File: src/rtl/irs_read_pkg.sv
// IRS read-side shared types and constants.
// Used by the event block scheduler and its slot ring.
package irs_read_pkg;

  localparam int DEPTH_DEF = 16;
  localparam int BLK_W     = 9;

  typedef enum logic [1:0] {
    S_IDLE,
    S_HIST,
    S_LOCK,
    S_COMMIT
  } ev_state_t;

  typedef enum logic {
    F_IDLE,
    F_REQ
  } fr_state_t;

endpackage

File: src/rtl/irs_event_block_scheduler_ring.sv
// Slot ring for locked blocks: memory plus alloc/commit/rd/fr.
// Pointers carry one wrap bit so full and empty are distinct.
module irs_block_ring
  import irs_read_pkg::*;
#(
  parameter int DEPTH = DEPTH_DEF
) (
  input  logic                      clk_i,
  input  logic                      rst_i,
  input  logic                      alloc_en,
  input  logic [4:0]                alloc_len,
  input  logic                      wr_en,
  input  logic [$clog2(DEPTH)-1:0]  wr_slot,
  input  logic [BLK_W-1:0]          wr_block,
  input  logic                      wr_last,
  input  logic                      commit_en,
  input  logic                      rd_ready_i,
  input  logic                      fr_adv,
  output logic [$clog2(DEPTH):0]    alloc_ptr,
  output logic [$clog2(DEPTH)+1:0]  free_slots,
  output logic [$clog2(DEPTH):0]    held,
  output logic [BLK_W-1:0]          fr_block,
  output logic [BLK_W-1:0]          rd_block_o,
  output logic                      rd_last_o,
  output logic                      rd_valid_o
);

  localparam int AW = $clog2(DEPTH);
  localparam int PW = AW + 1;

  logic [PW-1:0] alloc;
  logic [PW-1:0] commit;
  logic [PW-1:0] rd;
  logic [PW-1:0] fr;
  logic [PW-1:0] rd_n;
  logic [PW-1:0] commit_n;
  logic          xfer;
  logic          valid_n;
  logic [BLK_W:0] mem [DEPTH];
  logic [BLK_W:0] rd_slot;

  assign xfer      = rd_valid_o & rd_ready_i;
  assign rd_n      = rd + PW'(xfer);
  assign commit_n  = commit_en ? alloc : commit;
  assign valid_n   = (rd_n != commit_n);
  assign rd_slot   = mem[rd_n[AW-1:0]];

  assign alloc_ptr  = alloc;
  assign held       = rd - fr;
  assign free_slots = (PW+1)'(DEPTH) - {1'b0, alloc - fr};
  assign fr_block   = mem[fr[AW-1:0]][BLK_W-1:0];

  // Pointer state; fr uses its pre-update value for free space.
  always_ff @(posedge clk_i) begin
    if (rst_i) begin
      alloc  <= '0;
      commit <= '0;
      rd     <= '0;
      fr     <= '0;
    end else begin
      if (alloc_en)
        alloc <= alloc + PW'(alloc_len);
      if (commit_en)
        commit <= alloc;
      rd <= rd_n;
      if (fr_adv)
        fr <= fr + PW'(1);
    end
  end

  // Slot memory: {last, block}.
  always_ff @(posedge clk_i) begin
    if (wr_en)
      mem[wr_slot] <= {wr_last, wr_block};
  end

  // Registered readout head, reloaded every cycle.
  always_ff @(posedge clk_i) begin
    if (rst_i) begin
      rd_valid_o <= 1'b0;
      rd_block_o <= '0;
      rd_last_o  <= 1'b0;
    end else begin
      rd_valid_o <= valid_n;
      rd_block_o <= valid_n ? rd_slot[BLK_W-1:0] : '0;
      rd_last_o  <= valid_n & rd_slot[BLK_W];
    end
  end

endmodule

File: src/rtl/irs_event_block_scheduler.sv
// IRS event block scheduler: history walk, lock, readout, free.
// IRS_EVENT_SCHED_STATS_EN enables the saturating event/drop counters.
module irs_event_block_scheduler
  import irs_read_pkg::*;
#(
  parameter int DEPTH = DEPTH_DEF
) (
  input  logic              clk_i,
  input  logic              rst_i,
  input  logic              trig_i,
  input  logic [4:0]        trig_len_i,
  output logic [BLK_W-1:0]  hist_offset_o,
  output logic              hist_req_o,
  input  logic              hist_ack_i,
  input  logic [BLK_W-1:0]  hist_block_i,
  output logic [BLK_W-1:0]  lock_block_o,
  output logic              lock_req_o,
  input  logic              lock_ack_i,
  output logic [BLK_W-1:0]  free_block_o,
  output logic              free_req_o,
  input  logic              free_ack_i,
  output logic [BLK_W-1:0]  rd_block_o,
  output logic              rd_last_o,
  output logic              rd_valid_o,
  input  logic              rd_ready_i,
  input  logic              rd_done_i,
  output logic              busy_o,
  output logic              err_o,
  output logic [15:0]       event_count_o,
  output logic [15:0]       dropped_count_o
);

  localparam int AW = $clog2(DEPTH);
  localparam int PW = AW + 1;

  ev_state_t     state;
  fr_state_t     fstate;
  logic [PW-1:0] base;
  logic [4:0]    len_q;
  logic [4:0]    idx;
  logic [5:0]    pend;

  logic [PW-1:0] alloc_ptr;
  logic [PW:0]   free_slots;
  logic [PW-1:0] held;
  logic [BLK_W-1:0] fr_block;
  logic [PW-1:0] slot;

  logic take;
  logic trig_ok;
  logic alloc_en;
  logic wr_en;
  logic commit_en;
  logic done_ok;
  logic fr_adv;

  assign take      = (state == S_IDLE) && trig_i;
  assign trig_ok   = (trig_len_i != 5'd0) &&
                     (7'(trig_len_i) <= 7'(free_slots));
  assign alloc_en  = take && trig_ok;
  assign wr_en     = (state == S_LOCK) && lock_ack_i;
  assign commit_en = (state == S_COMMIT);
  assign slot      = base + PW'(len_q) - PW'(idx) - PW'(1);
  assign done_ok   = rd_done_i && (7'(pend) < 7'(held));
  assign fr_adv    = (fstate == F_REQ) && free_ack_i;

  irs_block_ring #(
    .DEPTH(DEPTH)
  ) u_ring (
    .clk_i      (clk_i),
    .rst_i      (rst_i),
    .alloc_en   (alloc_en),
    .alloc_len  (trig_len_i),
    .wr_en      (wr_en),
    .wr_slot    (slot[AW-1:0]),
    .wr_block   (lock_block_o),
    .wr_last    (idx == 5'd0),
    .commit_en  (commit_en),
    .rd_ready_i (rd_ready_i),
    .fr_adv     (fr_adv),
    .alloc_ptr  (alloc_ptr),
    .free_slots (free_slots),
    .held       (held),
    .fr_block   (fr_block),
    .rd_block_o (rd_block_o),
    .rd_last_o  (rd_last_o),
    .rd_valid_o (rd_valid_o)
  );

  // Event FSM: newest-first lookup and lock, then publish.
  always_ff @(posedge clk_i) begin
    if (rst_i) begin
      state         <= S_IDLE;
      hist_req_o    <= 1'b0;
      hist_offset_o <= '0;
      lock_req_o    <= 1'b0;
      lock_block_o  <= '0;
      busy_o        <= 1'b0;
      base          <= '0;
      len_q         <= '0;
      idx           <= '0;
    end else begin
      unique case (state)
        S_IDLE: begin
          if (alloc_en) begin
            base          <= alloc_ptr;
            len_q         <= trig_len_i;
            idx           <= '0;
            hist_offset_o <= '0;
            hist_req_o    <= 1'b1;
            busy_o        <= 1'b1;
            state         <= S_HIST;
          end
        end
        S_HIST: begin
          if (hist_ack_i) begin
            hist_req_o   <= 1'b0;
            lock_block_o <= hist_block_i;
            lock_req_o   <= 1'b1;
            state        <= S_LOCK;
          end
        end
        S_LOCK: begin
          if (lock_ack_i) begin
            lock_req_o <= 1'b0;
            if (idx == len_q - 5'd1) begin
              state <= S_COMMIT;
            end else begin
              idx           <= idx + 5'd1;
              hist_offset_o <= BLK_W'(idx + 5'd1);
              hist_req_o    <= 1'b1;
              state         <= S_HIST;
            end
          end
        end
        S_COMMIT: begin
          busy_o <= 1'b0;
          state  <= S_IDLE;
        end
      endcase
    end
  end

  // Free FSM and pending-done count; bad dones raise err.
  always_ff @(posedge clk_i) begin
    if (rst_i) begin
      fstate       <= F_IDLE;
      free_req_o   <= 1'b0;
      free_block_o <= '0;
      pend         <= '0;
      err_o        <= 1'b0;
    end else begin
      if (rd_done_i && !done_ok)
        err_o <= 1'b1;
      if (done_ok && !fr_adv)
        pend <= pend + 6'd1;
      else if (fr_adv && !done_ok)
        pend <= pend - 6'd1;
      unique case (fstate)
        F_IDLE: begin
          if (pend != 6'd0 || done_ok) begin
            free_block_o <= fr_block;
            free_req_o   <= 1'b1;
            fstate       <= F_REQ;
          end
        end
        F_REQ: begin
          if (free_ack_i) begin
            free_req_o <= 1'b0;
            fstate     <= F_IDLE;
          end
        end
      endcase
    end
  end

`ifdef IRS_EVENT_SCHED_STATS_EN
  logic [15:0] ev_cnt;
  logic [15:0] dr_cnt;
  logic        dr_inc;

  assign dr_inc = take && !trig_ok;

  // Saturating statistics counters.
  always_ff @(posedge clk_i) begin
    if (rst_i) begin
      ev_cnt <= '0;
      dr_cnt <= '0;
    end else begin
      if (commit_en && ev_cnt != 16'hFFFF)
        ev_cnt <= ev_cnt + 16'd1;
      if (dr_inc && dr_cnt != 16'hFFFF)
        dr_cnt <= dr_cnt + 16'd1;
    end
  end

  assign event_count_o   = ev_cnt;
  assign dropped_count_o = dr_cnt;
`else
  assign event_count_o   = '0;
  assign dropped_count_o = '0;
`endif

endmodule

File: config.mk
export PLATFORM = asap7
export DESIGN_NAME = irs_event_block_scheduler
export DESIGN_NICKNAME = d
export VERILOG_FILES = /design/src/rtl/irs_read_pkg.sv /design/src/rtl/irs_event_block_scheduler_ring.sv /design/src/rtl/irs_event_block_scheduler.sv
export SDC_FILE = /design/constraint.sdc
export NUM_CORES = 1
export LEC_CHECK = 0
export BUFFER_PORTS_ARGS = -buffer_cell BUFx2_ASAP7_75t_R
export CORE_MARGIN = 1
export CORE_UTILIZATION = 45
export CORNER = TC
export DETAILED_ROUTE_END_ITERATION = 7
export PLACE_DENSITY = 0.71
export SLEW_MARGIN = 20
export SYNTH_ARGS = -nofsm -noshare
export SYNTH_HDL_FRONTEND = slang
export SYNTH_SLANG_ARGS = --single-unit
File: constraint.sdc
# times in ps, capacitances in fF
create_clock -name clk_i -period 710 [get_ports clk_i]
set_input_delay 213 -clock clk_i [delete_from_list [all_inputs] [get_ports clk_i]]
set_output_delay 213 -clock clk_i [all_outputs]
set_load 0.5 [all_outputs]
File: asap7_excerpts/config.mk
# Some lines of asap7/config.mk
# The design's config.mk overrides what is set with ?=.
export DONT_USE_CELLS          = *x1p*_ASAP7* *xp*_ASAP7*
export DONT_USE_CELLS          += SDF* ICG*
export IO_PLACER_H             ?= M4
export IO_PLACER_V             ?= M5
export MIN_ROUTING_LAYER       ?= M2
export MIN_CLK_ROUTING_LAYER   ?= M4
export MAX_ROUTING_LAYER       ?= M7
File: asap7_excerpts/tech.lef
# Some lines of asap7/lef/asap7_tech_1x_201209.lef
LAYER M1
  TYPE ROUTING ;
  DIRECTION VERTICAL ;
  PITCH 0.036 ;
  WIDTH 0.018 ;
END M1
LAYER M2
  TYPE ROUTING ;
  DIRECTION HORIZONTAL ;
  WIDTH 0.018 ;
  PITCH 0.045 0.036 ;
END M2
LAYER M3
  TYPE ROUTING ;
  DIRECTION VERTICAL ;
  PITCH 0.036 ;
  WIDTH 0.018 ;
END M3
LAYER M4
  TYPE ROUTING ;
  DIRECTION HORIZONTAL ;
  PITCH 0.048 ;
  WIDTH 0.024 ;
END M4
LAYER M5
  TYPE ROUTING ;
  DIRECTION VERTICAL ;
  PITCH 0.048 ;
  WIDTH 0.024 ;
END M5
LAYER M6
  TYPE ROUTING ;
  DIRECTION HORIZONTAL ;
  PITCH 0.064 ;
  WIDTH 0.032 ;
END M6
LAYER M7
  TYPE ROUTING ;
  DIRECTION VERTICAL ;
  PITCH 0.064 ;
  WIDTH 0.032 ;
  TYPE ROUTING ;
  DIRECTION VERTICAL ;
END M7
# Some lines of asap7/lef/asap7sc7p5t_28_R_1x_220121a.lef
SITE asap7sc7p5t
  CLASS CORE ;
  SIZE 0.054 BY 0.270 ;
END asap7sc7p5t
File: asap7_excerpts/setRC.tcl
# Some lines of asap7/setRC.tcl
# Resistance in kohm and capacitance in fF, per um of wire. Final timing uses extracted values instead.
set_layer_rc -layer M2 -resistance 4.62311E-02 -capacitance 1.84542E-01
set_layer_rc -layer M3 -resistance 3.63251E-02 -capacitance 1.53955E-01
set_layer_rc -layer M4 -resistance 2.03083E-02 -capacitance 1.89434E-01
set_layer_rc -layer M5 -resistance 1.93005E-02 -capacitance 1.71593E-01
set_layer_rc -layer M6 -resistance 1.18619E-02 -capacitance 1.76146E-01
set_layer_rc -layer M7 -resistance 1.25311E-02 -capacitance 1.47030E-01
set_wire_rc -signal -resistance 3.23151E-02 -capacitance 1.73323E-01
set_wire_rc -clock -resistance 5.13971E-02 -capacitance 1.44549E-01
File: asap7_excerpts/cells.lib
/* An excerpt, not the whole library; the values are those that the flow read. Cells: for some kinds
   of gate, the type with the most instances after synthesis. It also covers part of the worst setup
   path after synthesis. Delay tables are given for some arcs of that path, cut to the rows and
   columns near its slews and loads. Units and nominal conditions, the same in each file, are given
   once. Everything else is left out. */
/* asap7/lib/NLDM/asap7sc7p5t_INVBUF_RVT_TT_nldm_220122.lib.gz */
library (asap7sc7p5t_INVBUF_RVT_TT_nldm_211120) {
  delay_model : table_lookup;
  capacitive_load_unit (1,ff);
  leakage_power_unit : "1pW";
  time_unit : "1ps";
  voltage_unit : "1V";
  nom_temperature : 25;
  nom_voltage : 0.7;
  operating_conditions (PVT_0P7V_25C) {
    process : 1;
    temperature : 25;
    voltage : 0.7;
  }
  lu_table_template (delay_template_7x7_x1) {
    variable_1 : input_net_transition;
    variable_2 : total_output_net_capacitance;
  }
  cell (BUFx4f_ASAP7_75t_R) {
    area : 0.11664;
    pin (Y) {
      direction : output;
      function : "A";
      max_capacitance : 184.32;
      timing () {
        related_pin : "A";
        timing_sense : positive_unate;
        timing_type : combinational;
        cell_rise (delay_template_7x7_x1) {
          index_1 ("20, 40");
          index_2 ("5.76, 11.52, 23.04");
          values ( \
            "24.7324, 30.7449, 42.3014", \
            "29.9432, 36.0322, 47.7255" \
          );
        }
      }
    }
    pin (A) {
      direction : input;
      capacitance : 1.00419;
    }
  }
  cell (INVx1_ASAP7_75t_R) {
    area : 0.04374;
    leakage_power () {
      value : 51.1588;
    }
    pin (Y) {
      direction : output;
      function : "!A";
      max_capacitance : 46.08;
      timing () {
        related_pin : "A";
        timing_sense : negative_unate;
        timing_type : combinational;
        cell_fall (delay_template_7x7_x1) {
          index_1 ("5, 10, 20");
          index_2 ("0.72, 1.44");
          values ( \
            "6.00518, 8.39622", \
            "7.71302, 10.1596", \
            "10.1061, 13.3743" \
          );
        }
      }
    }
    pin (A) {
      direction : input;
      capacitance : 0.619928;
    }
  }
}
/* asap7/lib/NLDM/asap7sc7p5t_OA_RVT_TT_nldm_211120.lib.gz */
library (asap7sc7p5t_OA_RVT_TT_nldm_211120) {
  cell (OA21x2_ASAP7_75t_R) {
    area : 0.10206;
    leakage_power () {
      value : 177.822;
    }
    pin (Y) {
      direction : output;
      function : "(A1 * B) + (A2 * B)";
      max_capacitance : 92.16;
    }
    pin (A1) {
      direction : input;
      capacitance : 0.554684;
    }
    pin (A2) {
      direction : input;
      capacitance : 0.584891;
    }
    pin (B) {
      direction : input;
      capacitance : 0.572654;
    }
  }
}
/* asap7/lib/NLDM/asap7sc7p5t_SEQ_RVT_TT_nldm_220123.lib */
library (asap7sc7p5t_SEQ_RVT_TT_nldm_220123) {
  cell (DFFHQNx1_ASAP7_75t_R) {
    area : 0.2916;
    leakage_power () {
      value : 229.737;
    }
    pin (QN) {
      direction : output;
      function : "IQN";
      max_capacitance : 46.08;
    }
    pin (CLK) {
      direction : input;
      capacitance : 0.474736;
    }
    pin (D) {
      direction : input;
      capacitance : 0.558822;
    }
    ff (IQN,IQNN) {
      clocked_on : "CLK";
      next_state : "!D";
    }
  }
}
/* asap7/lib/NLDM/asap7sc7p5t_SIMPLE_RVT_TT_nldm_211120.lib.gz */
library (asap7sc7p5t_SIMPLE_RVT_TT_nldm_211120) {
  lu_table_template (delay_template_7x7_x1) {
    variable_1 : input_net_transition;
    variable_2 : total_output_net_capacitance;
  }
  cell (AND2x2_ASAP7_75t_R) {
    area : 0.08748;
    pin (Y) {
      direction : output;
      function : "(A * B)";
      max_capacitance : 92.16;
      timing () {
        related_pin : "A";
        timing_sense : positive_unate;
        timing_type : combinational;
        cell_fall (delay_template_7x7_x1) {
          index_1 ("10, 20, 40");
          index_2 ("1.44, 2.88, 5.76, 11.52");
          values ( \
            "21.725, 24.9537, 30.1952, 40.002", \
            "25.4196, 28.5315, 33.8085, 43.554", \
            "32.0602, 35.2617, 40.5906, 50.3558" \
          );
        }
      }
    }
    pin (A) {
      direction : input;
      capacitance : 0.483326;
    }
    pin (B) {
      direction : input;
      capacitance : 0.526322;
    }
  }
  cell (NAND2x1_ASAP7_75t_R) {
    area : 0.08748;
    leakage_power () {
      value : 91.2355;
    }
    pin (Y) {
      direction : output;
      function : "(!A) + (!B)";
      max_capacitance : 46.08;
    }
    pin (A) {
      direction : input;
      capacitance : 0.990183;
    }
    pin (B) {
      direction : input;
      capacitance : 0.990331;
    }
  }
  cell (OR3x1_ASAP7_75t_R) {
    area : 0.08748;
    pin (Y) {
      direction : output;
      function : "(A) + (B) + (C)";
      max_capacitance : 46.08;
      timing () {
        related_pin : "B";
        timing_sense : positive_unate;
        timing_type : combinational;
        cell_fall (delay_template_7x7_x1) {
          index_1 ("5, 10, 20");
          index_2 ("0.72, 1.44, 2.88");
          values ( \
            "27.4302, 31.0292, 36.947", \
            "28.5706, 32.1562, 38.094", \
            "30.9661, 34.5532, 40.4876" \
          );
        }
      }
    }
    pin (A) {
      direction : input;
      capacitance : 0.591509;
    }
    pin (B) {
      direction : input;
      capacitance : 0.553062;
    }
    pin (C) {
      direction : input;
      capacitance : 0.553348;
    }
  }
}
# Use of the excerpt's cells after synthesis
# synth_cells_by_type
lib_cell	n	area_um2
DFFHQNx1	238	69.401
NAND2x1	227	19.858
OA21x2	174	17.758
INVx1	163	7.130
OR3x1	88	7.698
AND2x2	42	3.674
BUFx4f	1	0.117
other types (34)	755	76.064
all cells	1688	201.700

# Cell delays on the worst setup path before layout
# Ideal clock, no wire load.
# synth_launch
kind	register -> register
launch_clk_at_ps	0.0
# synth_path_arcs
lib_cell	pins	edges	in_slew_ps	fanout	load_cap_fF	arc_delay_ps	out_arrival_ps
DFFHQNx1	CLK->QN	rise->rise	0.0	1	1.00	47.1	47.1
BUFx4f	A->Y	rise->rise	20.6	10	6.35	25.5	72.6
INVx1	A->Y	rise->fall	18.1	2	1.12	11.4	84.0
BUFx2	A->Y	fall->fall	12.2	10	6.61	30.7	114.7
BUFx2	A->Y	fall->fall	26.4	10	4.77	32.4	147.0
AND2x2	A->Y	fall->fall	20.7	1	0.96	24.6	171.7
MAJx2	C->Y	fall->fall	8.6	1	0.96	27.1	198.7
MAJx2	C->Y	fall->fall	10.9	1	1.49	29.1	227.9
FAx1	CI->SN	fall->fall	12.5	4	1.97	62.6	290.5
INVx1	A->Y	fall->rise	53.9	2	1.69	24.8	315.3
AND4x1	A->Y	rise->rise	28.6	2	1.39	36.3	351.5
OAI21x1	A2->Y	rise->fall	20.7	1	0.55	10.7	362.2
OR3x1	B->Y	fall->fall	11.4	1	0.57	28.2	390.4
AO21x2	B->Y	fall->fall	11.0	5	2.66	29.8	420.2
AND2x2	A->Y	fall->fall	15.5	6	5.13	31.0	451.2
BUFx3	A->Y	fall->fall	21.9	10	8.48	31.7	482.9
NAND2x1	B->Y	fall->rise	23.5	1	0.39	12.4	495.3
OA211x2	B->Y	rise->rise	21.3	1	0.56	28.3	523.6
# synth_capture
t_arrival_ps	523.6
t_required_ps	689.8
setup_slack_ps	166.2

==> summary.txt <==
Outcome
  – Status: complete, no violations

Die
  – Die area: 537 sq um
  – Die height: 23.2 um
  – Initial Util: 45.4%
  – Core ar.: around 440 sq um
  – IO Count: 97
  – Horiz. Die Dim: 23.2 um
  – Row count: 78

Worst setup path
  – Crit. End Element: flop
  – Startpoint types: flop
  – Reg-to-reg critical path startpoint: idx[1]$_SDFFE_PP0P_
  – Crit path DAT: around 700 ps
  – Setup CP Type: reg -> reg
  – Worst-path fanout max: 26
  – Max incr delay on CP: between 90 and 100 ps
  – CP dominant cell by count: NAND2x1
  – Worst setup startpoint: idx[1]$_SDFFE_PP0P_
  – WP data required: about 800 ps
  – Slowest cell on crit path: FAx1
  – Crit-path cells: INVx1 > FAx1 > NAND2x1 > FAx1 > XNOR2x2 > XNOR2x2 > XOR2x2 > AND2x2 > NAND2x1 > NAND2x1 > OA21x2

GRT
  – Grt ovf: 0
  – Tot GR Track Use: 10.7%
  – Vias in the first global route: 13100
  – Global-route wire length before repair: 7.27 mm
  – Largest net degree at the start of global routing: between 60 and 70

Synthesis
  – Top_reg_cell synth: DFFHQNx1
  – Syn Inst Count: 1688
  – YS warnings: 1
  – Post-synthesis async set-or-reset flop share: 0%
  – Post-Syn Area per Cell: roughly 0.12 sq um
  – Register area share after synthesis: between 30% and 40%
  – Unique masters post-synth: 41
  – Yosys reg bits: 238
  – Syn Std Cell Area: 202 sq um

Timing
  – Layout Skew: 9.61 ps
  – Final Max Slew Viols: 0
  – Final hold vios: 0
  – Setup_tns: 0 ps
  – Post-route setup slack: 96.7 ps
  – Peak Freq: between 1.5 and 2 GHz
  – Slew HR: between 30% and 40%
  – RSZ-0062 raised after global routing: false
  – Endpoints failing setup: 0
  – Minimum clock period: 613 ps
  – Final period util: a little under nine tenths
  – Worst-Margin Slew: 205 ps

Power and ir drop
  – LEAKAGE: between 0.2 and 0.25 uW
  – Tot Pwr: ~2200 uW
  – PD cells: 10500 mW/mm^2
  – Peak supply drop: between 5000 and 6000 uV

Clock network
  – Clock-pin slew on the worst setup and hold paths: 16 ps
  – Post-CTS Resized: 0
  – Maximum clock insertion buffer count: 3
  – Post-CTS setup buffers: 0
  – CTS tree: done
  – Hold-fix buffers, CTS: 0
  – Root buf cell: BUFx4
  – H-tree lvl count: 1
  – Clock Latency Late Sink: around 110 ps
  – CTS Buf Count: 29
  – Sink Count: about 240

Drt
  – Routed wl M4: 569 um
  – M3 routed WL: 2.39 mm
  – Drt first pass iters: 4
  – Vias per cell: 8.15
  – WL final: 4.89 mm
  – DRT iter0 DRCs: between 400 and 500
  – Post-DR wirelength/cell: 2.66 um
  – Post-DRT Antenna Nets: 0
  – M2 WL: 1.83 mm
  – Drt drc: 0
  – Via count: around 15000

Min path
  – Hold Crit Start: free_req_o$_SDFFE_PP0P_
  – Hold crit path type: reg -> reg

Place
  – Dpl ws: 109 ps
  – DP HPWL: 3.18 mm
  – Port bufs: 61
  – GPL Wtd Cong: 0.580

Job
  – Max cap viols: 0

Layout
  – Share of layout cells above drive strength 1: approximately a third
  – Ant diodes: 0
  – Fill count: around 2300
  – NumNets Final: 1698
  – Layout Utilization: 46.9%
  – Synthesis-to-finish area growth: 3.30%
## final timing paths
kind	slack, ps	to	depth (start not counted)
setup / recovery	97	u_ring.mem[6][0]$_DFFE_PP_	11
hold / removal	60	free_req_o$_SDFFE_PP0P_	1
hold reg to reg	60	free_req_o$_SDFFE_PP0P_	1
setup reg to reg	97	u_ring.mem[6][0]$_DFFE_PP_	11
## layer usage
| metal | up-vias | track usage (%) | part of all wire [%] |
|---|---|---|---|
| M7 | - | 0 | 0.020 |
| M6 | 2 | 0 | 0 |
| M5 | 2 | 1.69 | 2.1 |
| M4 | 111 | 2.15 | 12 |
| M3 | 1075 | 22.1 | 49 |
| M2 | 8221 | 25.8 | 37 |
| M1 | 5606 | - | - |
## Yosys cell counts, types with 4 or more instances
| cell type | n | area [sq um] |
|---|---|---|
| DFFHQNx1 | 238 | 69.4 |
| NAND2x1 | 227 | 19.9 |
| OA21x2 | 174 | 17.8 |
| INVx1 | 163 | 7.13 |
| BUFx2 | 157 | 11.4 |
| OA211x2 | 150 | 17.5 |
| AO21x1 | 148 | 12.9 |
| AND3x1 | 95 | 8.31 |
| OR3x1 | 88 | 7.70 |
| AND2x2 | 42 | 3.67 |
| XNOR2x2 | 30 | 4.81 |
| OR2x2 | 28 | 2.45 |
| NOR2x1 | 25 | 2.19 |
| AOI21x1 | 20 | 2.33 |
| OAI21x1 | 17 | 1.98 |
| FAx1 | 10 | 2.04 |
| XOR2x2 | 10 | 1.60 |
| AND4x1 | 9 | 0.919 |
| BUFx3 | 7 | 0.612 |
| OR5x1 | 5 | 0.583 |
| AND5x1 | 4 | 0.467 |
| AO221x1 | 4 | 0.583 |
| AO32x1 | 4 | 0.467 |
| MAJx2 | 4 | 0.525 |
## power breakdown
part / switching (uW) / total (uW) / internal [uW]
Sequential: 123 / 786 / 663
Clock: 145 / 318 / 173
Combinational: 559 / 1080 / 525
Total: 826 / 2190 / 1360
## flip-flops by register name, indices dropped and copies added (netlist names), 5 cells and up
name               count
u_ring.fr              5
u_ring.commit          5
u_ring.rd              5
free_block_o           9
u_ring.alloc_ptr       5
u_ring.mem           160
pend                   6
u_ring.rd_block_o      9
lock_block_o           9
len_q                  5
## cells in the final DEF (no fill, tap or decap), drive strengths merged, types with 3 or more instances in the layout
cell type    n
XOR2        10
AND5         4
NAND2      228
FA          10
AND4         9
NOR3         3
OA21       174
AO221        4
AOI211       3
AND2        42
OAI21       17
OR5          5
AOI21       20
MAJ          4
OA211      150
AO22         3
TIELO       35
AND3        95
OR4          3
BUF        130
NAND3        3
DFFHQN     238
AO21       149
NOR2        25
OR3         88
OR2         28
XNOR2       31
AO32         4
INV        165
## per-stage QoR
step | instance area (sq um) | cells | hold WS [ps]
6_report | 208 | 1842 | 59.6
5_1_grt | 208 | 1842 | 60.9
4_1_cts | 208 | 1842 | 60.3
3_5_place_dp | 201 | 1791 | 59.7
3_3_place_gp | 201 | 1791 | 59.0
2_1_floorplan | 203 | 1722 | 56.9
## worst max-delay path, delay by kind of cell, from the launching register on
| family | cells | cell delay, ps |
|---|---|---|
| xor gates and xnor gates | 3 | 108 |
| and+or+nand+nor | 4 | 217 |
| DFF | 1 | 70 |
| AOI/OAI and AO/OA | 1 | 26 |
| adders and majority gates | 2 | 117 |
| buffers and inverters | 1 | 34 |
## area by class of cell
cell class	instances	area [sq um]	share of cell area (%)
inverter	163	7.13	3.42
sequential	238	69.4	33.3
timing repair buffer	81	6.25	3.00
multi-input combinational	1118	113	54.0
clock buffer	49	6.79	3.26
clock inverter	2	0.146	0.0700
tap	156	4.55	2.18
tie	35	1.53	0.735
## logic make-up (layout without fill, tap and decap cells)
| family | after synthesis | after routing | synth area share [%] |
|---|---|---|---|
| AOI/OAI and AO/OA | 530 | 530 | 27.7 |
| xor gates and xnor gates | 41 | 41 | 3.27 |
| adders and majority gates | 14 | 14 | 1.27 |
| buffers and inverters | 331 | 295 | 9.79 |
| DFF | 238 | 238 | 34.4 |
| other | 1 | 35 | 0.0217 |
| and+or+nand+nor | 533 | 533 | 23.6 |
Note: power is estimated with default switching activity, not from simulation.
